File: config.mk
export PLATFORM = ihp-sg13g2
export DESIGN_NAME = cpu_ctrl_seq
export DESIGN_NICKNAME = d
export VERILOG_FILES = /design/src/rtl/cpu_ctrl_pkg.sv /design/src/rtl/cpu_ctrl_decode.sv /design/src/rtl/cpu_ctrl_seq.sv
export SDC_FILE = /design/constraint.sdc
export NUM_CORES = 1
export LEC_CHECK = 0
export BUFFER_PORTS_ARGS = -buffer_cell sg13g2_buf_2
export CAP_MARGIN = 25
export CORE_ASPECT_RATIO = 1.2
export CORE_MARGIN = 22
export CORE_UTILIZATION = 52
export CTS_CLUSTER_DIAMETER = 200
export DETAILED_ROUTE_END_ITERATION = 8
export GPL_ROUTABILITY_DRIVEN = 0
export PLACE_DENSITY = 0.9
export RECOVER_POWER = 100
export SLEW_MARGIN = 20
export SYNTH_ARGS = -nofsm -noshare
export SYNTH_HDL_FRONTEND = slang
export SYNTH_HIERARCHICAL = 1
export SYNTH_SLANG_ARGS = --single-unit
File: constraint.sdc
create_clock -name clk -period 1.2 [get_ports clk]
set_input_delay 0.24 -clock clk [delete_from_list [all_inputs] [get_ports clk]]
set_output_delay 0.24 -clock clk [all_outputs]
set_load 0.01 [all_outputs]
File: src/rtl/cpu_ctrl_pkg.sv
// Shared types and encodings for the cpu_ctrl_seq multi-cycle control sequencer.
package cpu_ctrl_pkg;

  typedef enum logic [2:0] {
    ST_HALT   = 3'd0,
    ST_FETCH  = 3'd1,
    ST_DECODE = 3'd2,
    ST_EXEC   = 3'd3,
    ST_MEM    = 3'd4,
    ST_WB     = 3'd5
  } state_e;

  localparam int unsigned OP_W = 6;

  localparam logic [OP_W-1:0] OP_RTYPE = 6'b000000;
  localparam logic [OP_W-1:0] OP_LW    = 6'b100011;
  localparam logic [OP_W-1:0] OP_SW    = 6'b101011;
  localparam logic [OP_W-1:0] OP_BEQ   = 6'b000100;
  localparam logic [OP_W-1:0] OP_BNE   = 6'b000101;
  localparam logic [OP_W-1:0] OP_J     = 6'b000010;
  localparam logic [OP_W-1:0] OP_JAL   = 6'b000011;
  localparam logic [OP_W-1:0] OP_ADDI  = 6'b001000;
  localparam logic [OP_W-1:0] OP_ANDI  = 6'b001100;
  localparam logic [OP_W-1:0] OP_ORI   = 6'b001101;
  localparam logic [OP_W-1:0] OP_SLTI  = 6'b001010;
  localparam logic [OP_W-1:0] OP_LUI   = 6'b001111;

  localparam logic [3:0] ALU_ADD   = 4'b0000;
  localparam logic [3:0] ALU_SUB   = 4'b0001;
  localparam logic [3:0] ALU_AND   = 4'b0010;
  localparam logic [3:0] ALU_OR    = 4'b0011;
  localparam logic [3:0] ALU_SLT   = 4'b0100;
  localparam logic [3:0] ALU_LUI   = 4'b0101;
  localparam logic [3:0] ALU_FUNCT = 4'b1111;

  localparam logic [1:0] PC_4   = 2'b00;
  localparam logic [1:0] PC_BR  = 2'b01;
  localparam logic [1:0] PC_JMP = 2'b10;

  localparam logic [1:0] RD_RT  = 2'b00;
  localparam logic [1:0] RD_RD  = 2'b01;
  localparam logic [1:0] RD_R31 = 2'b10;

  localparam logic [1:0] WB_ALU = 2'b00;
  localparam logic [1:0] WB_MEM = 2'b01;
  localparam logic [1:0] WB_PC4 = 2'b10;

  localparam logic [1:0] FMT_R = 2'b00;
  localparam logic [1:0] FMT_I = 2'b01;
  localparam logic [1:0] FMT_J = 2'b10;

  // Datapath controls fixed at decode time and held for the rest of the instruction.
  typedef struct packed {
    logic [1:0] com_format;
    logic       ext_sel;
    logic [1:0] reg_dst;
    logic       b_src;
    logic [3:0] op_sel;
    logic [1:0] wb_src;
  } ctrl_t;

  localparam ctrl_t CTRL_NOP = '0;

  // Branch resolution from the opcode and the ALU zero flag.
  function automatic logic branch_taken(input logic [OP_W-1:0] op, input logic zero);
    return ((op == OP_BEQ) && zero) || ((op == OP_BNE) && !zero);
  endfunction

endpackage

File: src/rtl/cpu_ctrl_decode.sv
// Combinational opcode decoder: opcode -> control bundle plus illegal-opcode flag.
module cpu_ctrl_decode
  import cpu_ctrl_pkg::*;
(
  input  logic [OP_W-1:0] i_opcode,
  output ctrl_t           o_ctrl_c,
  output logic            o_illegal_c
);

  // Opcode table lookup; anything not listed is flagged illegal.
  always_comb begin
    o_ctrl_c    = CTRL_NOP;
    o_illegal_c = 1'b0;
    case (i_opcode)
      OP_RTYPE: begin
        o_ctrl_c.com_format = FMT_R;
        o_ctrl_c.op_sel     = ALU_FUNCT;
        o_ctrl_c.reg_dst    = RD_RD;
      end
      OP_LW: begin
        o_ctrl_c.com_format = FMT_I;
        o_ctrl_c.op_sel     = ALU_ADD;
        o_ctrl_c.b_src      = 1'b1;
        o_ctrl_c.ext_sel    = 1'b1;
        o_ctrl_c.wb_src     = WB_MEM;
      end
      OP_SW: begin
        o_ctrl_c.com_format = FMT_I;
        o_ctrl_c.op_sel     = ALU_ADD;
        o_ctrl_c.b_src      = 1'b1;
        o_ctrl_c.ext_sel    = 1'b1;
      end
      OP_BEQ, OP_BNE: begin
        o_ctrl_c.com_format = FMT_I;
        o_ctrl_c.op_sel     = ALU_SUB;
        o_ctrl_c.ext_sel    = 1'b1;
      end
      OP_J: begin
        o_ctrl_c.com_format = FMT_J;
      end
      OP_JAL: begin
        o_ctrl_c.com_format = FMT_J;
        o_ctrl_c.reg_dst    = RD_R31;
        o_ctrl_c.wb_src     = WB_PC4;
      end
      OP_ADDI: begin
        o_ctrl_c.com_format = FMT_I;
        o_ctrl_c.op_sel     = ALU_ADD;
        o_ctrl_c.b_src      = 1'b1;
        o_ctrl_c.ext_sel    = 1'b1;
      end
      OP_ANDI: begin
        o_ctrl_c.com_format = FMT_I;
        o_ctrl_c.op_sel     = ALU_AND;
        o_ctrl_c.b_src      = 1'b1;
      end
      OP_ORI: begin
        o_ctrl_c.com_format = FMT_I;
        o_ctrl_c.op_sel     = ALU_OR;
        o_ctrl_c.b_src      = 1'b1;
      end
      OP_SLTI: begin
        o_ctrl_c.com_format = FMT_I;
        o_ctrl_c.op_sel     = ALU_SLT;
        o_ctrl_c.b_src      = 1'b1;
        o_ctrl_c.ext_sel    = 1'b1;
      end
      OP_LUI: begin
        o_ctrl_c.com_format = FMT_I;
        o_ctrl_c.op_sel     = ALU_LUI;
        o_ctrl_c.b_src      = 1'b1;
      end
      default: o_illegal_c = 1'b1;
    endcase
  end

endmodule

File: src/rtl/cpu_ctrl_seq.sv
// Multi-cycle control sequencer for the dataFlow datapath.
// Optional macro CPU_CTRL_PERF_EN adds perf_cycles / perf_instr counters.
// Every output is a register loaded with the value belonging to the state being entered.
module cpu_ctrl_seq
  import cpu_ctrl_pkg::*;
#(
  parameter int unsigned MEM_TIMEOUT = 16,
  parameter bit          RESET_HALT  = 1'b0
) (
  input  logic            clk,
  input  logic            rst,
  input  logic            start,
  input  logic [OP_W-1:0] OpCode,
  input  logic            zero,
  input  logic            mem_ready,
  output logic            pc_en,
  output logic            ir_en,
  output logic [1:0]      PCSrc,
  output logic            RegWrite,
  output logic            MemWrite,
  output logic            mem_req,
  output logic [1:0]      RegDst,
  output logic            ExtSel,
  output logic [3:0]      OpSel,
  output logic            BSrc,
  output logic [1:0]      WBSrc,
  output logic [1:0]      comFormat,
  output logic            halted,
  output logic            err
`ifdef CPU_CTRL_PERF_EN
  ,
  output logic [31:0]     perf_cycles,
  output logic [31:0]     perf_instr
`endif
);

  localparam int unsigned CNT_W = $clog2(MEM_TIMEOUT + 2);

  state_e            r_state;
  logic [OP_W-1:0]   r_opcode;
  logic [CNT_W-1:0]  r_cnt;
  logic [1:0]        r_wb_sel;
  logic              r_pc_en;
  logic              r_ir_en;
  logic [1:0]        r_pc_src;
  logic              r_reg_write;
  logic              r_mem_write;
  logic              r_mem_req;
  logic [1:0]        r_reg_dst;
  logic              r_ext_sel;
  logic [3:0]        r_op_sel;
  logic              r_b_src;
  logic [1:0]        r_wb_src;
  logic [1:0]        r_com_format;
  logic              r_halted;
  logic              r_err;

  ctrl_t             w_ctrl;
  logic              w_illegal;
  logic              w_timeout_hit;

  cpu_ctrl_decode u_decode (
    .i_opcode    (OpCode),
    .o_ctrl_c    (w_ctrl),
    .o_illegal_c (w_illegal)
  );

  // Next waiting cycle would reach the limit; a zero limit never expires.
  assign w_timeout_hit = (MEM_TIMEOUT != 0) && ((32'(r_cnt) + 32'd1) == 32'(MEM_TIMEOUT));

  // Sequencer: state register and all registered controls.
  always_ff @(posedge clk) begin
    if (rst) begin
      r_state      <= RESET_HALT ? ST_HALT : ST_FETCH;
      r_halted     <= RESET_HALT;
      r_opcode     <= '0;
      r_cnt        <= '0;
      r_wb_sel     <= WB_ALU;
      r_pc_en      <= 1'b0;
      r_ir_en      <= 1'b0;
      r_pc_src     <= PC_4;
      r_reg_write  <= 1'b0;
      r_mem_write  <= 1'b0;
      r_mem_req    <= 1'b0;
      r_reg_dst    <= RD_RT;
      r_ext_sel    <= 1'b0;
      r_op_sel     <= ALU_ADD;
      r_b_src      <= 1'b0;
      r_wb_src     <= WB_ALU;
      r_com_format <= FMT_R;
      r_err        <= 1'b0;
    end else begin
      // Strobes default low; only the entered state raises them.
      r_pc_en     <= 1'b0;
      r_ir_en     <= 1'b0;
      r_reg_write <= 1'b0;
      r_mem_write <= 1'b0;
      r_mem_req   <= 1'b0;
      r_pc_src    <= PC_4;
      r_wb_src    <= WB_ALU;
      r_halted    <= 1'b0;

      case (r_state)
        ST_HALT: begin
          if (start) begin
            r_state <= ST_FETCH;
            r_ir_en <= 1'b1;
            r_err   <= 1'b0;
          end else begin
            r_halted <= 1'b1;
          end
        end

        ST_FETCH: r_state <= ST_DECODE;

        ST_DECODE: begin
          r_opcode <= OpCode;
          if (w_illegal) begin
            r_state  <= ST_HALT;
            r_halted <= 1'b1;
            r_err    <= 1'b1;
          end else begin
            r_state      <= ST_EXEC;
            r_com_format <= w_ctrl.com_format;
            r_ext_sel    <= w_ctrl.ext_sel;
            r_reg_dst    <= w_ctrl.reg_dst;
            r_b_src      <= w_ctrl.b_src;
            r_op_sel     <= w_ctrl.op_sel;
            r_wb_sel     <= w_ctrl.wb_src;
            // Branches and j retire in EXEC, so their PC load is set up here.
            if ((OpCode == OP_BEQ) || (OpCode == OP_BNE)) begin
              r_pc_en  <= 1'b1;
              r_pc_src <= branch_taken(OpCode, zero) ? PC_BR : PC_4;
            end else if (OpCode == OP_J) begin
              r_pc_en  <= 1'b1;
              r_pc_src <= PC_JMP;
            end
          end
        end

        ST_EXEC: begin
          if ((r_opcode == OP_BEQ) || (r_opcode == OP_BNE) || (r_opcode == OP_J)) begin
            r_state <= ST_FETCH;
            r_ir_en <= 1'b1;
          end else if ((r_opcode == OP_LW) || (r_opcode == OP_SW)) begin
            r_state     <= ST_MEM;
            r_mem_req   <= 1'b1;
            r_mem_write <= (r_opcode == OP_SW);
            r_cnt       <= '0;
          end else begin
            r_state     <= ST_WB;
            r_reg_write <= 1'b1;
            r_pc_en     <= 1'b1;
            r_pc_src    <= (r_opcode == OP_JAL) ? PC_JMP : PC_4;
            r_wb_src    <= r_wb_sel;
          end
        end

        ST_MEM: begin
          if (mem_ready) begin
            r_cnt <= '0;
            if (r_opcode == OP_SW) begin
              r_state <= ST_FETCH;
              r_ir_en <= 1'b1;
              r_pc_en <= 1'b1;
            end else begin
              r_state     <= ST_WB;
              r_reg_write <= 1'b1;
              r_pc_en     <= 1'b1;
              r_wb_src    <= r_wb_sel;
            end
          end else if (w_timeout_hit) begin
            r_cnt    <= '0;
            r_state  <= ST_HALT;
            r_halted <= 1'b1;
            r_err    <= 1'b1;
          end else begin
            if (MEM_TIMEOUT != 0) begin
              r_cnt <= r_cnt + CNT_W'(1);
            end
            r_mem_req   <= 1'b1;
            r_mem_write <= (r_opcode == OP_SW);
          end
        end

        ST_WB: begin
          r_state <= ST_FETCH;
          r_ir_en <= 1'b1;
        end

        default: begin
          r_state  <= ST_HALT;
          r_halted <= 1'b1;
          r_err    <= 1'b1;
        end
      endcase
    end
  end

`ifdef CPU_CTRL_PERF_EN
  logic [31:0] r_perf_cycles;
  logic [31:0] r_perf_instr;

  // Activity counters: non-HALT cycles and retired instructions; both wrap.
  always_ff @(posedge clk) begin
    if (rst) begin
      r_perf_cycles <= '0;
      r_perf_instr  <= '0;
    end else begin
      if (r_state != ST_HALT) begin
        r_perf_cycles <= r_perf_cycles + 32'd1;
      end
      if (r_pc_en) begin
        r_perf_instr <= r_perf_instr + 32'd1;
      end
    end
  end

  assign perf_cycles = r_perf_cycles;
  assign perf_instr  = r_perf_instr;
`endif

  assign pc_en     = r_pc_en;
  assign ir_en     = r_ir_en;
  assign PCSrc     = r_pc_src;
  assign RegWrite  = r_reg_write;
  assign MemWrite  = r_mem_write;
  assign mem_req   = r_mem_req;
  assign RegDst    = r_reg_dst;
  assign ExtSel    = r_ext_sel;
  assign OpSel     = r_op_sel;
  assign BSrc      = r_b_src;
  assign WBSrc     = r_wb_src;
  assign comFormat = r_com_format;
  assign halted    = r_halted;
  assign err       = r_err;

endmodule

File: ihp-sg13g2_excerpts/config.mk
# Excerpt of ihp-sg13g2/config.mk
# The design's config.mk overrides what is set with ?=.
export DONT_USE_CELLS += \
sg13g2_lgcp_1 \
sg13g2_sighold \
sg13g2_slgcp_1 \
sg13g2_dfrbp_2
export MIN_ROUTING_LAYER    ?= Metal2
export MAX_ROUTING_LAYER    ?= Metal5
File: ihp-sg13g2_excerpts/tech.lef
# Excerpt of ihp-sg13g2/lef/sg13g2_tech.lef
LAYER Metal1
  TYPE ROUTING ;
  DIRECTION HORIZONTAL ;
  PITCH 0.42 ;
  WIDTH 0.16 ;
END Metal1
LAYER Metal2
  TYPE ROUTING ;
  DIRECTION VERTICAL ;
  PITCH 0.48 ;
  WIDTH 0.20 ;
END Metal2
LAYER Metal3
  TYPE ROUTING ;
  DIRECTION HORIZONTAL ;
  PITCH 0.42 ;
  WIDTH 0.20 ;
END Metal3
LAYER Metal4
  TYPE ROUTING ;
  DIRECTION VERTICAL ;
  PITCH 0.48 ;
  WIDTH 0.20 ;
END Metal4
LAYER Metal5
  TYPE ROUTING ;
  DIRECTION HORIZONTAL ;
  PITCH 0.42 ;
  WIDTH 0.20 ;
END Metal5
# Excerpt of ihp-sg13g2/lef/sg13g2_stdcell.lef
SITE CoreSite
  CLASS CORE ;
  SIZE 0.48 BY 3.78 ;
END CoreSite
File: ihp-sg13g2_excerpts/setRC.tcl
# Excerpt of ihp-sg13g2/setRC.tcl
# kohm/um and pF/um, for estimates until the routed wires are extracted.
set_layer_rc -layer Metal2 -resistance 2.53519E-03 -capacitance 1.69121E-04
set_layer_rc -layer Metal3 -resistance 1.54329E-03 -capacitance 1.82832E-04
set_layer_rc -layer Metal4 -resistance 6.31424E-04 -capacitance 1.66454E-04
set_layer_rc -layer Metal5 -resistance 6.84051E-04 -capacitance 8.57431E-05
set_wire_rc -signal -resistance 2.07259E-03 -capacitance 1.73072E-04
set_wire_rc -clock -resistance 2.48603E-03 -capacitance 1.44812E-04
File: ihp-sg13g2_excerpts/cells.lib
/* Excerpt of the cell library that the flow read, with its values unchanged. It holds, for a
   selection of cell families, the type with the most instances after synthesis (run 1). It also
   covers part of the worst setup path after layout (run 1). Delay tables are given for some arcs of
   that path. The other tables are samples, cut to their first index points. Everything else is left
   out. */
/* ihp-sg13g2/lib/sg13g2_stdcell_typ_1p20V_25C.lib */
library (sg13g2_stdcell_typ_1p20V_25C) {
  delay_model : table_lookup;
  capacitive_load_unit (1,pf);
  leakage_power_unit : "1pW";
  time_unit : "1ns";
  voltage_unit : "1V";
  input_threshold_pct_fall : 50;
  input_threshold_pct_rise : 50;
  nom_temperature : 25;
  nom_voltage : 1.2;
  output_threshold_pct_fall : 50;
  output_threshold_pct_rise : 50;
  slew_lower_threshold_pct_fall : 20;
  slew_lower_threshold_pct_rise : 20;
  slew_upper_threshold_pct_fall : 80;
  slew_upper_threshold_pct_rise : 80;
  operating_conditions (sg13g2_stdcell_typ_1p20V_25C) {
    process : 1;
    temperature : 25;
    voltage : 1.2;
  }
  power_lut_template (POWER_7x7ds1) {
    variable_1 : input_transition_time;
    variable_2 : total_output_net_capacitance;
  }
  lu_table_template (TIMING_DELAY_7x7ds1) {
    variable_1 : input_net_transition;
    variable_2 : total_output_net_capacitance;
  }
  power_lut_template (passive_POWER_7x1ds1) {
    variable_1 : input_transition_time;
  }
  cell (sg13g2_a21oi_1) {
    area : 9.072;
    cell_leakage_power : 114.477;
    pin (Y) {
      direction : "output";
      function : "!((A1*A2)+B1)";
      timing () {
        related_pin : "A1";
        timing_sense : negative_unate;
        timing_type : combinational;
        cell_rise (TIMING_DELAY_7x7ds1) {
          index_1 ("0.0186, 0.0966, 0.174, 0.3294, 0.6408, 1.263, 2.5074");
          index_2 ("0.001, 0.0234, 0.039, 0.0648, 0.108, 0.18, 0.3");
          values ( \
            "0.0469102, 0.178703, 0.268736, 0.417645, 0.666346, 1.08112, 1.77306", \
            "0.0726478, 0.211162, 0.301619, 0.450773, 0.700058, 1.11469, 1.80719", \
            "0.0867366, 0.238452, 0.33006, 0.479457, 0.728737, 1.14493, 1.8359", \
            "0.104241, 0.286579, 0.384197, 0.536899, 0.787412, 1.20277, 1.8944", \
            "0.123357, 0.362764, 0.476565, 0.644055, 0.90416, 1.32262, 2.015", \
            "0.142695, 0.469674, 0.613915, 0.814119, 1.10644, 1.5496, 2.25152", \
            "0.167298, 0.610371, 0.806202, 1.06678, 1.42268, 1.93598, 2.69387" \
          );
        }
      }
    }
    pin (A1) {
      direction : "input";
      capacitance : 0.00301392;
      rise_capacitance : 0.00298592;
      fall_capacitance : 0.00304192;
    }
    pin (A2) {
      direction : "input";
      capacitance : 0.00304949;
      rise_capacitance : 0.00309582;
      fall_capacitance : 0.00300316;
    }
    pin (B1) {
      direction : "input";
      capacitance : 0.00287829;
      rise_capacitance : 0.0029488;
      fall_capacitance : 0.00280779;
    }
  }
  cell (sg13g2_dfrbpq_1) {
    area : 48.9888;
    cell_leakage_power : 510.516;
    pin (Q) {
      direction : "output";
      function : "IQ";
    }
    pin (CLK) {
      direction : "input";
      capacitance : 0.00276968;
      rise_capacitance : 0.00296935;
      fall_capacitance : 0.00253673;
      internal_power () {
        rise_power (passive_POWER_7x1ds1) {
          index_1 ("0.0186, 0.0966, 0.174");
          values ( \
            "0.0110468, 0.0106605, 0.0106869" \
          );
        }
      }
    }
    pin (D) {
      direction : "input";
      capacitance : 0.00141962;
      rise_capacitance : 0.00140953;
      fall_capacitance : 0.00142972;
    }
    pin (RESET_B) {
      direction : "input";
      capacitance : 0.00508666;
      rise_capacitance : 0.00509659;
      fall_capacitance : 0.00507838;
    }
    ff (IQ,IQN) {
      clear : "RESET_B'";
      clocked_on : "CLK";
      next_state : "D";
    }
  }
  cell (sg13g2_nand2_1) {
    area : 7.2576;
    cell_leakage_power : 81.2456;
    pin (Y) {
      direction : "output";
      function : "!(A*B)";
      internal_power () {
        related_pin : "B";
        rise_power (POWER_7x7ds1) {
          index_1 ("0.0186, 0.0966, 0.174");
          index_2 ("0.001, 0.0234");
          values ( \
            "0.00191815, 0.00206323", \
            "0.00176814, 0.00192937", \
            "0.00188254, 0.00186873" \
          );
        }
      }
    }
    pin (A) {
      direction : "input";
      capacitance : 0.00288593;
      rise_capacitance : 0.00292764;
      fall_capacitance : 0.00284422;
    }
    pin (B) {
      direction : "input";
      capacitance : 0.00297812;
      rise_capacitance : 0.00309603;
      fall_capacitance : 0.0028602;
    }
  }
  cell (sg13g2_nand3_1) {
    area : 9.072;
    pin (Y) {
      direction : "output";
      function : "!(A*B*C)";
      timing () {
        related_pin : "C";
        timing_sense : negative_unate;
        timing_type : combinational;
        cell_fall (TIMING_DELAY_7x7ds1) {
          index_1 ("0.0186, 0.0966, 0.174, 0.3294, 0.6408, 1.263, 2.5074");
          index_2 ("0.001, 0.0234, 0.039, 0.0648, 0.108, 0.18, 0.3");
          values ( \
            "0.0571511, 0.192513, 0.285443, 0.439264, 0.696317, 1.12471, 1.839", \
            "0.0828929, 0.223763, 0.317191, 0.471129, 0.728545, 1.15743, 1.87152", \
            "0.099889, 0.250183, 0.344842, 0.499122, 0.756678, 1.18554, 1.8998", \
            "0.123249, 0.295429, 0.395541, 0.55316, 0.811579, 1.24064, 1.95658", \
            "0.153729, 0.37037, 0.482429, 0.65214, 0.919915, 1.35218, 2.06685", \
            "0.191117, 0.4857, 0.621321, 0.817591, 1.11162, 1.56554, 2.29138", \
            "0.248953, 0.650458, 0.832689, 1.07665, 1.42319, 1.93123, 2.70611" \
          );
        }
      }
    }
    pin (A) {
      direction : "input";
      capacitance : 0.00287977;
      rise_capacitance : 0.00291574;
      fall_capacitance : 0.0028438;
    }
    pin (B) {
      direction : "input";
      capacitance : 0.00300949;
      rise_capacitance : 0.00311491;
      fall_capacitance : 0.00290407;
    }
    pin (C) {
      direction : "input";
      capacitance : 0.00297917;
      rise_capacitance : 0.00310025;
      fall_capacitance : 0.00285809;
    }
  }
  cell (sg13g2_nor2_1) {
    area : 7.2576;
    cell_leakage_power : 82.9235;
    pin (Y) {
      direction : "output";
      function : "!(A+B)";
    }
    pin (A) {
      direction : "input";
      capacitance : 0.00304068;
      rise_capacitance : 0.00301218;
      fall_capacitance : 0.00306918;
    }
    pin (B) {
      direction : "input";
      capacitance : 0.00291906;
      rise_capacitance : 0.00299277;
      fall_capacitance : 0.00284534;
    }
  }
}
* Word level (Yosys, flattened, before mapping) *
Index checks and enable logic that the tools add are counted.

word-level totals
  output and inout port bits = 21
  register bits after elaboration = 37
  word-level logic and storage cells = 140
  input bits = 11

cells by class
  add/subtract/negate cells = 2
  bitwise gates (word level) = 1
  equal/unequal tests = 30
  muxes and demuxes = 67
  reductions and logical operators = 22

operators with widths
  kind                                           count
  two-way mux 1 bit                              32
  == test 6 x 4 -> 1 bit, second input constant  5
  == test 6 x 2 -> 1 bit, second input constant  4
  == test 6 x 3 -> 1 bit, second input constant  4
  == test 6 bit, second input constant           4
  case mux 4 bit (6 select lines)                1
  two-way mux 2 bit                              11
  two-way mux 5 bit                              4
  case mux 2 bit (2 select lines)                5
  case mux 3 bit (6 select lines)                1
  two-way mux 3 bit                              5
  != test 2 bit, second input constant           6
  case mux 1 bit (4 select lines)                3
  OR reduction 12 bit                            1
  case mux 5 bit (2 select lines)                1
  OR reduction 9 bit                             1
  OR reduction 7 bit                             1
  adder 5 x 1 -> 6 bit, second input constant    1
  == test 3 x 2 -> 1 bit, second input constant  2
  == test 3 bit, second input constant           2
  == test 6 x 5 -> 1 bit, second input constant  1
  logical NOT 6 bit                              1
  case mux 1 bit (2 select lines)                3
  OR reduction 6 bit                             1
  15 further kinds                               22

* Depth between registers and ports, before layout *
Gate-level depths: netlist (run 1).

  depth after elaboration = 7
  mapped depth = 8
  mapped depth without buffers = 8

* By module *
The synthesis (run 1) kept the hierarchy.

modules (own cells, without submodules)
  module           area each (µm²)  times used  cells each  seq. area each (µm²)
  cpu_ctrl_seq     3340.1           1           205         1812.6
  cpu_ctrl_decode  451.8            1           45          0.0

* Least setup slack after synthesis (run 1) *
Ideal clock, no wire load.

  kind = in2reg
  start point = input port OpCode[5]
  end point = register r_pc_en, in the netlist pc_en
  data arrival time = 1.121 ns
  data required time = 1.062 ns
  path slack = -0.060 ns
  path buffers = 0
  setup time = 0.138 ns
  stages = 8
  cell sequence = nand2b_1 > nand3_1 > a21oi_1 > nand2_1 > or3_1 > nor4_2 > a22oi_1 > a221oi_1

on the way
  cells in the longest elaborated chain, start to end = 5
  elaborated cells on any way between the ends = 18
  those cells by class = 11 x eq/ne; 4 x mux; 3 x reduce/logical

RTL lines
  item                                                                     line                                                             text
  start: declaration                                                       cpu_ctrl_seq.sv:13                                               input logic [OP_W-1:0] OpCode,
  == test 6 x 2 -> 1 bit / == test 6 x 3 -> 1 bit (equally long branches)  cpu_ctrl_decode.sv:14, cpu_ctrl_seq.sv:134, cpu_ctrl_seq.sv:131
  two-way mux 1 bit / logical OR 1 bit (equally long branches)             cpu_ctrl_seq.sv:134, cpu_ctrl_seq.sv:131
  two-way mux 1 bit                                                        cpu_ctrl_seq.sv:131                                              if ((OpCode == OP_BEQ) || (OpCode == OP_BNE)) begin
  two-way mux 1 bit *                                                      cpu_ctrl_seq.sv:118                                              if (w_illegal) begin
  case mux 1 bit (3 select lines) *                                        cpu_ctrl_seq.sv:103                                              case (r_state)
  end signal: assignment                                                   cpu_ctrl_seq.sv:132                                              r_pc_en <= 1'b1;
  end signal: assignment                                                   cpu_ctrl_seq.sv:135                                              r_pc_en <= 1'b1;
  end signal: assignment                                                   cpu_ctrl_seq.sv:153                                              r_pc_en <= 1'b1;
  end: declaration                                                         cpu_ctrl_seq.sv:43                                               logic r_pc_en;

Every way passes the cells marked *; elsewhere a longest branch is shown, timed or not.
A chain may end at the register's enable or synchronous reset.

* Worst setup path in the final report (run 1) *
Same ends and word-level chain as after synthesis.

* Cells and area after synthesis (run 1), for the excerpt's cell types *
instances and area
  cell              count  area of all instances (µm²)
  nand2_1           45     326.6
  dfrbpq_1          37     1812.6
  a21oi_1           36     326.6
  nor2_1            19     137.9
  nand3_1           6      54.4
  other types (29)  107    1133.8
  all cells         250    3791.9

* Worst setup path after layout (run 1), arc by arc *
Loads are pin plus wire capacitance. Wire resistance can move a delay away from a plain table lookup.

launch
  kind = in2reg
  input arrival = 0.2400 ns

arcs
  cell      pins    edges       input wire delay (ns)  input transition (ns)  fanout  load capacitance (pF)  cell delay (ns)  output arrival (ns)
  buf_2     A->X    rise->rise  0.0000                 0.0001                 3       0.0099                 0.0608           0.3008
  nand2b_1  A_N->Y  rise->rise  0.0001                 0.0304                 2       0.0073                 0.0754           0.3763
  nand3_1   C->Y    rise->fall  0.0000                 0.0452                 1       0.0039                 0.0837           0.4600
  a21oi_1   A1->Y   fall->rise  0.0000                 0.0610                 1       0.0049                 0.0844           0.5445
  nand2_1   B->Y    rise->fall  0.0000                 0.0691                 2       0.0096                 0.0898           0.6344
  or3_1     B->X    fall->fall  0.0001                 0.0722                 2       0.0099                 0.1774           0.8119
  nor4_2    D->Y    fall->rise  0.0001                 0.0539                 3       0.0136                 0.1501           0.9621
  a22oi_1   B2->Y   rise->fall  0.0001                 0.1754                 1       0.0041                 0.0928           1.0550
  a221oi_1  B2->Y   fall->rise  0.0000                 0.0796                 1       0.0046                 0.1621           1.2171

at the end point
  data arrival time = 1.2171 ns
  data required time = 1.2818 ns
  path slack = 0.0647 ns

==> out/results.tsv, run 1 <==
stage	metric	value	unit
timing	Hold Slack	201	ps
clock_network	TritonCTS clock tree	done	
timing	Worst Max-Slew Pin Slew	270	ps
pwr	peak supply drop	0.00823	V
clock_network	H-tree level count	3	
setup_path	critical path class	in2reg	
cells_and_area	area grow syn2layout	20.9	%
timing	max-fanout violation count	0	
synthesis	Synth Flop Type	dfrbpq_1	
clock_network	worst skew pair latency	230	ps
global_routing	number of global-route vias before repair	1912	
global_routing	remaining global-route overflow	0	
timing	final hold violation count	0	
drt	drt pass-1 iters	4	
outcome	status	finished clean	
synthesis	complex-gate fraction of the synthesized area	17.2	%
synthesis	largest family of logic cells by synthesized area	simple AND/OR/NAND/NOR gates	
clock_network	deepest clock path buffer count	2	
setup_path	startpoint types	primary input	
cells_and_area	number of diodes	0	
floorplan	die area	0.0168	mm2
clock_network	Clock transition at path regs	40	ps
clock_network	clk sink count	37	
floorplan	I/O pins	32	
floorplan	Rows	24	
setup_path	critical path launch point	OpCode[5]	
drt	DRT Wirelength	7.29	mm
synthesis	Distinct cells, synth	34	
place	hpwl dp	5.75	mm
setup_path	Critical Path Fanout Max	3	
synthesis	count of state elements after synthesis	37	
setup_path	CP max-delay cell	or3_1	
pwr	Pwr Density	577	mW/mm2
synthesis	Ys Warns	4	
drt	drt initial violations	212	
floorplan	Die H	138	um
cells_and_area	# fillers	413	
setup_path	Worst path max stage delay	180	ps
setup_path	worst reg2reg startpoint	r_opcode[2]$_SDFFE_PP0P_	
floorplan	die width	122	um
cells_and_area	share of cells above drive strength 1	9.27	%
synthesis	register area share after synthesis	47.8	%
timing	final setup TNS	0	ps
global_routing	first-pass GRT wire length	11.5	mm
setup_path	reg2reg setup slack	70	ps
drt	via count	2019	
global_routing	gr usage total	6.20	%
drt	Antenna Nets Post-Route	0	
drt	DR WL/cell	20.5	um
setup_path	crit end category	register	
floorplan	Placeable Area	0.00705	mm2
setup_path	FF-to-FF End	mem_req$_SDFF_PP0_	
timing	skew final	6.08	ps
setup_path	worst-path cell chain	buf_2 -> nand2b_1 -> nand3_1 -> a21oi_1 -> nand2_1 -> or3_1 -> nor4_2 -> a22oi_1 -> a221oi_1	
min_path	Hold Path Class	in2reg	
pwr	Leakage	161	nW
place	PortBufs	31	
floorplan	tap cell count	0	
timing	final setup fails	0	
synthesis	mux cell area share after synthesis	0.478	%
floorplan	initial core utilization	53.8	%
cells_and_area	Nets	366	
synthesis	Synth Instances	250	
clock_network	Root Buffer	buf_4	
global_routing	antenna violations before repair	0	
drt	vias per cell	5.67	
pwr	Tot Pwr	2.65	mW
job	maxcap violations	0	
clock_network	total CTS buffers	9	
timing	fin crit period	1140	ps
clock_network	CTS Hold Bufs	0	
timing	Slew headroom	89.2	%
setup_path	WP data arrival	1220	ps
timing	top achievable clock speed	0.881	GHz
timing	max-slew violation count	0	
drt	number of remaining DRC errors	0	
global_routing	largest net degree at the start of global routing	9	
timing	Tcrit/Tclk final	94.6	%
setup_path	Worst Reg-to-Reg Cells	7	
synthesis	post-synthesis simple-gate area fraction	27.5	%
synthesis	XOR/XNOR Fraction of Synth Area	0.766	%
synthesis	Avg Cell Area, Syn	15.2	um2
setup_path	Critical Path RT	1280	ps
setup_path	CP endpoint	pc_en$_SDFF_PP0_	
synthesis	synthesized area	0.00379	mm2
worst min-delay path by stage:
stage / slack, ps / from / to / cells past startpoint
after global placement: 260 / r_wb_sel[1]$_SDFFE_PP0P_ / WBSrc[1]$_SDFF_PP0_ / 2
after global routing: 190 / rst / r_opcode[0]$_SDFFE_PP0P_ / 2
after floorplan: 250 / r_wb_sel[0]$_SDFFE_PP0P_ / WBSrc[0]$_SDFF_PP0_ / 2
final: 200 / rst / r_opcode[0]$_SDFFE_PP0P_ / 2
after CTS: 190 / rst / r_opcode[0]$_SDFFE_PP0P_ / 2
after detailed placement: 270 / r_wb_sel[1]$_SDFFE_PP0P_ / WBSrc[1]$_SDFF_PP0_ / 2
cell usage after synthesis (2+ instances only):
cell type	instances	area share, %
and3_1	3	1.0
a22oi_1	5	1.4
nand2b_2	3	1.1
nand3b_1	2	0.67
nor2_1	19	3.6
buf_2	3	0.72
a21o_1	4	1.3
nor4_1	2	0.57
nand3_1	6	1.4
a21oi_1	36	8.6
nand2b_1	7	1.7
xnor2_1	2	0.77
nand2_1	45	8.6
nor4_2	2	1.1
buf_1	8	1.5
nor2b_1	3	0.72
o21ai_1	10	2.4
or3_1	2	0.67
a221oi_1	6	2.3
nor3_1	13	3.1
inv_1	14	2.0
a21oi_2	3	1.1
or2_1	5	1.2
dfrbpq_1	37	48
sequential cells by signal (all words and copies together), names as in the netlist:
signal and count:
RegWrite 1, halted 1, mem_req 1, comFormat 2, ir_en 1, err 1
OpSel 4, pc_en 1, MemWrite 1, r_cnt 5, RegDst 2, r_state 3
ExtSel 1, PCSrc 2, BSrc 1, WBSrc 2, r_wb_sel 2, r_opcode 6
what timing repair did:
action / 4_1_cts / 5_1_grt
gates resized for setup: 0 / 2
setup endpoints to repair: 0 / 6
setup buffers: 0 / 5
stage by stage:
step                setup slack (ps)  cell area, um2  instances  util [%]
finish                          64.7            4580        356      65.0
global route                   -6.11            4580        356      65.0
CTS                             59.8            4590        351      65.0
detailed placement              -135            4440        339      63.0
global placement               -90.3            4440        339      63.0
floorplan                      -31.5            4060        286         -
report_power, final:
group / internal (mW) / switching [mW] / total (mW)
clock: 0.282 / 0.276 / 0.558
combinational: 0.126 / 0.204 / 0.330
sequential: 1.73 / 0.0313 / 1.76
kinds of logic (layout without fill, tap and decap cells):
logic type / Yosys count / count (layout)
buf+inv: 27 / 97
simple gates: 118 / 118
other cells: 1 / 37
compound gates: 64 / 64
mux: 1 / 1
flops: 37 / 37
xor+xnor: 2 / 2
routing by layer:
layer,GRT usage [%],vias up,wire length (um)
Metal5,0,-,14
Metal4,0,2,320
Metal3,8.54,66,2780
Metal2,17.1,883,4170
Metal1,-,1068,-
placed cells by master (no fill, tap or decap), types with 4 or more instances in the layout:
master     n
a21oi_1   36
nor3_1    13
nand2_1   45
tiehi     37
nand3_1    6
inv_1     17
buf_4      9
buf_1     60
buf_2     11
a221oi_1   6
or2_1      5
a21o_1     4
o21ai_1   10
nand2b_1   7
a22oi_1    5
dfrbpq_1  37
nor2_1    18
worst max-delay path, delay by kind of cell:
kind,cells,cell delay (ps)
buffers and inverters,1,60
AOI/OAI and AO/OA,3,330
and+or+nand+nor,5,580
cell type report:
| cell class | instances | area, um2 | area share [%] |
|---|---|---|---|
| timing repair buffer | 71 | 535 | 11.7 |
| clock inverter | 3 | 16.3 | 0.356 |
| clock buffer | 9 | 131 | 2.85 |
| tie | 37 | 269 | 5.86 |
| inverter | 14 | 76.2 | 1.66 |
| sequential | 37 | 1810 | 39.5 |
| multi-input combinational | 185 | 1750 | 38.1 |
Note: power is estimated with default switching activity, not from simulation.
==> inputs of run 2 (changes only) <==
--- a/config.mk
+++ b/config.mk
@@ -12,2 +12,3 @@
 export CORE_UTILIZATION = 52
+export CTS_BUF_LIST = sg13g2_buf_4
 export CTS_CLUSTER_DIAMETER = 200
==> constraint.sdc (replaced) <==
create_clock -name clk -period 1.2 [get_ports clk]
set_input_delay 0.06 -clock clk [delete_from_list [all_inputs] [get_ports clk]]
set_output_delay 0.06 -clock clk [all_outputs]
set_load 0.01 [all_outputs]
==> run 2 against run 1 <==
- die area is the same
- register-to-register slack hardly changed
- clock-buffer cell count unchanged
- fmax is 0.84% lower
- final area shrank 1.5%
- combinational power about the same
- via count down 1.4%
- sequential share of layout area grew 0.60 points
- critical endpoint is now WBSrc[0]$_SDFF_PP0_
- largest power group unchanged
==> out/results.tsv, run 2 (same netlist as run 1, synthesis figures left out) <==
stage	metric	value	unit	change
setup_path	critical path class	reg2reg		
place	PortBufs	31		unchanged
clock_network	Root Buffer	buf_4		
setup_path	FF-to-FF End	WBSrc[0]$_SDFF_PP0_		
cells_and_area	Nets	354		-3.3%
clock_network	TritonCTS clock tree	done		
min_path	Hold Path Class	in2reg		
timing	Hold Slack	73.5	ps	-128 ps
place	hpwl dp	5.49	mm	-4.6%
drt	drt initial violations	196		-7.5%
cells_and_area	most frequent cells in the layout	45 x nand2_1, 45 x buf_1, 37 x dfrbpq_1, 37 x tiehi, 36 x a21oi_1		
drt	wl on Metal2	3.94	mm	-5.4%
drt	drt pass-1 iters	4		unchanged
floorplan	I/O pins	32		unchanged
setup_path	WP data arrival	1240	ps	+20 ps
job	maxcap violations	0		unchanged
clock_network	total CTS buffers	9		unchanged
global_routing	number of global-route vias before repair	1903		-0.47%
cells_and_area	share of cells above drive strength 1	10.2	%	+0.90 points
setup_path	CP max-delay cell	dfrbpq_1		
setup_path	Worst Reg-to-Reg Cells	5		-2
timing	unrepaired setup endpoints after global routing	yes		
min_path	Hold Path Stages	3		+1
cells_and_area	area of the multi-input gates	0.00175	mm2	unchanged
drt	number of remaining DRC errors	0		unchanged
cells_and_area	number of diodes	0		unchanged
clock_network	deepest clock path buffer count	2		unchanged
drt	DR WL/cell	20.5	um	about the same
floorplan	initial core utilization	53.8	%	unchanged
pwr	Pwr Density	587	mW/mm2	+1.6%
setup_path	Critical Path RT	1300	ps	+20 ps
cells_and_area	Reg with most FFs	r_opcode		
timing	Worst Max-Slew Pin Slew	283	ps	+13.0 ps
setup_path	worst-path cell chain	buf_1 -> nand2_1 -> a221oi_1 -> o21ai_1 -> nor2_1		
outcome	status	finished clean		
global_routing	first-pass GRT wire length	11.4	mm	-0.87%
clock_network	Clock transition at path regs	40	ps	about the same
drt	Antenna Nets Post-Route	0		unchanged
cells_and_area	max reg flops	6		unchanged
cells_and_area	area grow syn2layout	19.1	%	
setup_path	cell family with most CP delay	compound AO/OA/AOI/OAI gates		
pwr	peak supply drop	0.00460	V	-44%
timing	final hold violation count	0		unchanged
drt	via count	1991		-1.4%
cells_and_area	# fillers	396		-4.1%
min_path	hold worst-path end	r_opcode[2]$_SDFFE_PP0P_		
timing	Tcrit/Tclk final	95.4	%	+0.80 points
floorplan	die width	122	um	unchanged
drt	highest metal layer with signal wires	Metal4		
global_routing	antenna violations before repair	0		unchanged
global_routing	largest net degree at the start of global routing	9		unchanged
setup_path	reg2reg setup slack	60	ps	about the same
setup_path	Critical Path Fanout Max	7		+4
timing	Slew headroom	88.7	%	-0.52 points
pwr	Leakage	172	nW	+6.6%
timing	top achievable clock speed	0.873	GHz	-0.84%
drt	WL Metal3	2.77	mm	-0.50%
clock_network	H-tree level count	3		unchanged
setup_path	worst reg2reg startpoint	r_state[0]$_SDFFE_PP1P_		
clock_network	clk sink count	37		unchanged
setup_path	crit path buf inv count	1		unchanged
cells_and_area	Final Non-Filler Cells	344		-3.4%
timing	fin crit period	1140	ps	+9.57 ps
pwr	Tot Pwr	2.65	mW	about the same
timing	max-slew violation count	0		unchanged
clock_network	worst skew pair latency	230	ps	about the same
floorplan	die area	0.0168	mm2	unchanged
setup_path	startpoint types	register		
timing	final setup fails	0		unchanged
global_routing	remaining global-route overflow	0		unchanged
timing	max-fanout violation count	0		unchanged
min_path	hold_sp	OpCode[2]		
setup_path	crit end category	register		
floorplan	Placeable Area	0.00705	mm2	unchanged
place	placed cells	327		-3.5%
floorplan	Die H	138	um	unchanged
drt	WL Metal4	326	um	+1.9%
drt	DRT Wirelength	7.04	mm	-3.4%
floorplan	Rows	24		unchanged
timing	skew final	8.82	ps	+2.74 ps
timing	final setup TNS	0	ps	unchanged
setup_path	Worst path max stage delay	280	ps	+100 ps
global_routing	gr usage total	6.18	%	-0.018 points
drt	vias per cell	5.79		+2.1%
cells_and_area	Storage cell area	0.00181	mm2	unchanged
floorplan	tap cell count	0		unchanged
-- run 2: worst max path at each step --
| stage | endpoint | start | cells past startpoint |
|---|---|---|---|
| 6_report | WBSrc[0]$_SDFF_PP0_ | r_state[0]$_SDFFE_PP1P_ | 5 |
| 5_1_grt | pc_en$_SDFF_PP0_ | r_state[2]$_SDFFE_PP0P_ | 5 |
| 4_1_cts | pc_en$_SDFF_PP0_ | r_state[2]$_SDFFE_PP0P_ | 5 |
| 3_5_place_dp | pc_en$_SDFF_PP0_ | OpCode[5] | 9 |
| 3_3_place_gp | pc_en$_SDFF_PP0_ | OpCode[1] | 9 |
| 2_1_floorplan | pc_en$_SDFF_PP0_ | OpCode[5] | 8 |
-- run 2: report_power, final --
part           internal (mW)  switching (mW)  total (mW)
combinational          0.128           0.200       0.328
clock                  0.282           0.280       0.562
sequential              1.73          0.0315        1.76
-- run 2: cell type report --
| class | instances | area share, % |
|---|---|---|
| multi-input combinational | 185 | 38.6 |
| tie | 37 | 5.95 |
| timing repair buffer | 59 | 10.3 |
| sequential | 37 | 40.1 |
| clock buffer | 9 | 2.89 |
| clock inverter | 3 | 0.362 |
| inverter | 14 | 1.69 |
-- run 2: tightest hold or removal path, cell delays in order --
cell	delay, ps
buf_2	100
nand2_1	50
a21oi_1	50
-- run 2: per-stage QoR --
step                      area, um2  utilization [%]  worst slack, ps
final                          4520             64.0             55.1
after global routing           4520             64.0            -39.5
after CTS                      4510             64.0             59.8
after detailed placement       4350             61.7             29.7
after global placement         4350             61.7             75.4
after floorplan                4050                -              120
-- run 2: timing repair --
| action | 4_1_cts | 5_1_grt |
|---|---|---|
| hold buffers | 1 | 0 |
| resized for setup | 0 | 1 |
| hold endpoints to repair | 2 | 0 |
| setup buffers | 0 | 4 |
| endpoints found under the setup margin | 0 | 8 |
-- run 2: metal layers --
| layer | track usage (%) | vias to the layer above |
|---|---|---|
| Metal5 | 0 | - |
| Metal4 | 0 | 0 |
| Metal3 | 8.40 | 82 |
| Metal2 | 17.2 | 876 |
| Metal1 | - | 1033 |
==> inputs of run 3 (changes only) <==
Settings changed: ABC_AREA from default to 1.
==> run 3 against run 2 <==
- fmax rose by 4.0%
- clock skew fell by 2.2 ps
- clock power fell by 1%
- final area fell by 2.1%
- sequential share of layout area rose by 0.86 points
- clock-buffer cell count did not move
- cell count rose by 3.5%
- critical path depth rose by 2
- critical path type unchanged
- utilization fell by 0.55 points
- non-clock buffer count fell by 9
==> out/results.tsv, run 3 <==
stage	metric	value	unit	change
setup_path	crit end category	register		
timing	max-fanout violation count	0		unchanged
synthesis	Synth Flop Type	dfrbpq_1		
timing	Slew headroom	91.4	%	+2.6 points
floorplan	I/O pins	32		unchanged
drt	DR WL/cell	18.7	um	-8.5%
setup_path	FF-to-FF End	WBSrc[1]$_SDFF_PP0_		
global_routing	largest net degree at the start of global routing	9		unchanged
pwr	Pwr Density	654	mW/mm2	+12%
timing	top achievable clock speed	0.908	GHz	+4.0%
drt	WL Metal4	434	um	+33%
cells_and_area	max reg flops	6		unchanged
min_path	Hold Path Stages	2		-1
cells_and_area	# fillers	398		+0.51%
floorplan	Rows	24		unchanged
drt	number of remaining DRC errors	0		unchanged
synthesis	cell accounting for the most synthesized area	dfrbpq_1		
clock_network	setup bufs post-CTS	0		unchanged
global_routing	remaining global-route overflow	0		unchanged
synthesis	register area share after synthesis	49.0	%	+1.2 points
cells_and_area	most common cell after layout, fill and taps aside	nand2_1		
pwr	peak supply drop	0.00606	V	+32%
place	PortBufs	31		unchanged
floorplan	die width	121	um	-0.77%
timing	fin crit period	1100	ps	-44.0 ps
cells_and_area	most frequent cells in the layout	50 x nand2_1, 40 x buf_1, 37 x dfrbpq_1, 37 x tiehi, 37 x inv_1		
cells_and_area	number of diodes	0		unchanged
floorplan	Placeable Area	0.00697	mm2	-1.2%
synthesis	synthesized area	0.00370	mm2	-2.4%
min_path	hold worst-path end	r_cnt[1]$_SDFFE_PP0P_		
min_path	Hold Path Class	in2reg		
clock_network	TritonCTS clock tree	done		
cells_and_area	share of cells above drive strength 1	10.7	%	+0.50 points
global_routing	gr usage total	6.03	%	-0.15 points
cells_and_area	Reg with most FFs	r_opcode		
place	Place WS	-75.1	ps	-105 ps
clock_network	CTS-repair resized insts	0		unchanged
synthesis	Avg Cell Area, Syn	14.0	um2	-7.6%
setup_path	startpoint types	register		
setup_path	critical path class	reg2reg		
clock_network	Clock transition at path regs	40	ps	about the same
timing	max-slew violation count	0		unchanged
clock_network	worst skew pair latency	220	ps	about the same
synthesis	Ys Warns	4		unchanged
timing	final hold violation count	0		unchanged
global_routing	number of global-route vias before repair	1825		-4.1%
synthesis	Synth Instances	264		+5.6%
clock_network	deepest clock path buffer count	2		unchanged
clock_network	Root Buffer	buf_4		
job	maxcap violations	0		unchanged
setup_path	Critical Path RT	1300	ps	about the same
synthesis	most frequent cell after synthesis	nand2_1		
drt	via count	1913		-3.9%
drt	Antenna Nets Post-Route	0		unchanged
setup_path	worst reg2reg startpoint	r_state[2]$_SDFFE_PP0P_		
timing	Worst Max-Slew Pin Slew	217	ps	-65.9 ps
synthesis	count of state elements after synthesis	37		unchanged
cells_and_area	Nets	366		+3.4%
global_routing	first-pass GRT wire length	10.8	mm	-5.5%
floorplan	tap cell count	0		unchanged
setup_path	Worst Reg-to-Reg Cells	7		+2
clock_network	total CTS buffers	9		unchanged
drt	drt initial violations	140		-29%
min_path	hold_sp	rst		
timing	final setup fails	0		unchanged
clock_network	clk sink count	37		unchanged
cells_and_area	Storage cell area	0.00181	mm2	unchanged
clock_network	H-tree level count	3		unchanged
cells_and_area	area of the multi-input gates	0.00158	mm2	-9.3%
setup_path	Critical Path Fanout Max	7		unchanged
global_routing	antenna violations before repair	0		unchanged
synthesis	commonest cells in the synthesized netlist	46 x nand2_1, 37 x dfrbpq_1, 34 x a21oi_1, 34 x inv_1, 23 x nor2_1		
setup_path	WP data arrival	1200	ps	-40 ps
synthesis	post-synth top area share	49.0	%	+1.2 points
timing	skew final	6.61	ps	-2.21 ps
drt	drt pass-1 iters	4		unchanged
timing	unrepaired setup endpoints after global routing	no		
floorplan	Die H	136	um	-0.82%
synthesis	Distinct cells, synth	25		-26%
drt	WL Metal3	2.70	mm	-2.5%
drt	vias per cell	5.37		-7.2%
place	placed cells	344		+5.2%
clock_network	CTS Hold Bufs	0		-1
timing	Tcrit/Tclk final	91.7	%	-3.7 points
floorplan	die area	0.0165	mm2	-1.6%
setup_path	reg2reg setup slack	100	ps	+40 ps
timing	final worst-path setup slack	99.2	ps	+44.0 ps
cells_and_area	Final Non-Filler Cells	356		+3.5%
drt	DRT Wirelength	6.66	mm	-5.4%
outcome	status	finished clean		
synthesis	Synth area leaders	dfrbpq_1 49%, nand2_1 9.0%, a21oi_1 8.3%, o21ai_1 5.1%, inv_1 5.0%		
place	hpwl dp	5.47	mm	-0.30%
floorplan	initial core utilization	53.1	%	-0.63 points
drt	wl on Metal2	3.53	mm	-11%
cells_and_area	area grow syn2layout	19.5	%	
pwr	Leakage	171	nW	-0.52%
run 3: worst max-delay path by stage:
stage	from	end	slack, ps	depth (start not counted)
4_1_cts	OpCode[0]	ExtSel$_SDFFE_PP0P_	130	10
6_report	r_state[2]$_SDFFE_PP0P_	WBSrc[1]$_SDFF_PP0_	100	7
5_1_grt	OpCode[5]	RegDst[0]$_SDFFE_PP0P_	10	11
3_5_place_dp	OpCode[5]	RegDst[0]$_SDFFE_PP0P_	-80	10
2_1_floorplan	OpCode[1]	BSrc$_SDFFE_PP0P_	220	8
3_3_place_gp	OpCode[1]	comFormat[1]$_SDFFE_PP0P_	10	11
run 3: cells by family (layout without fill, tap and decap cells):
family / count (synthesis) / in the layout / share of synthesized area [%]
XOR/XNOR: 3 / 3 / 1.18
AND/OR/NAND/NOR: 122 / 122 / 28.4
other: 1 / 37 / 0.196
AO/OA/AOI/OAI: 56 / 56 / 13.9
flip-flops: 37 / 37 / 49.0
buffers and inverters: 45 / 101 / 7.40
run 3: worst max-delay path, stage by stage, from the launching register on:
cell and delay [ps]:
dfrbpq_1 250, inv_4 50, nand2_2 70, nor2_2 150, inv_2 70, a21oi_1 190, nand2_2 130, nor2_1 70
run 3: routing by layer:
layer	vias to the layer above	global-route usage, %	share of wire [%]
Metal2	822	16.7	53
Metal1	1020	-	-
Metal4	0	0.210	6.5
Metal3	71	8.38	41
Metal5	-	0	0
run 3: report_power, final:
group,switching (mW),total [mW],internal [mW]
Sequential,0.0623,1.88,1.82
Combinational,0.295,0.456,0.161
Clock,0.274,0.556,0.282
Total,0.631,2.89,2.26
run 3: final cells by class:
cell class                      count  area share (%)
Clock inverter                      3           0.369
Sequential cell                    37            41.0
Clock buffer                        9            2.95
Inverter                           39            5.17
Tie cell                           37            6.07
Timing Repair Buffer               50            8.62
Multi-Input combinational cell    181            35.8
run 3: metrics by stage:
step / hold WS (ps) / total power, mW / utilization [%] / cell area [um2] / setup TNS, ps
6_report: 40.9 / 2.89 / 63.5 / 4420 / 0
4_1_cts: 42.9 / 2.93 / 64.3 / 4480 / 0
5_1_grt: 36.3 / 3.02 / 63.5 / 4420 / 0
2_1_floorplan: 113 / 2.23 / - / 3960 / 0
3_5_place_dp: 269 / 2.38 / 62.2 / 4340 / -512
3_3_place_gp: 266 / 2.36 / 62.2 / 4340 / 0
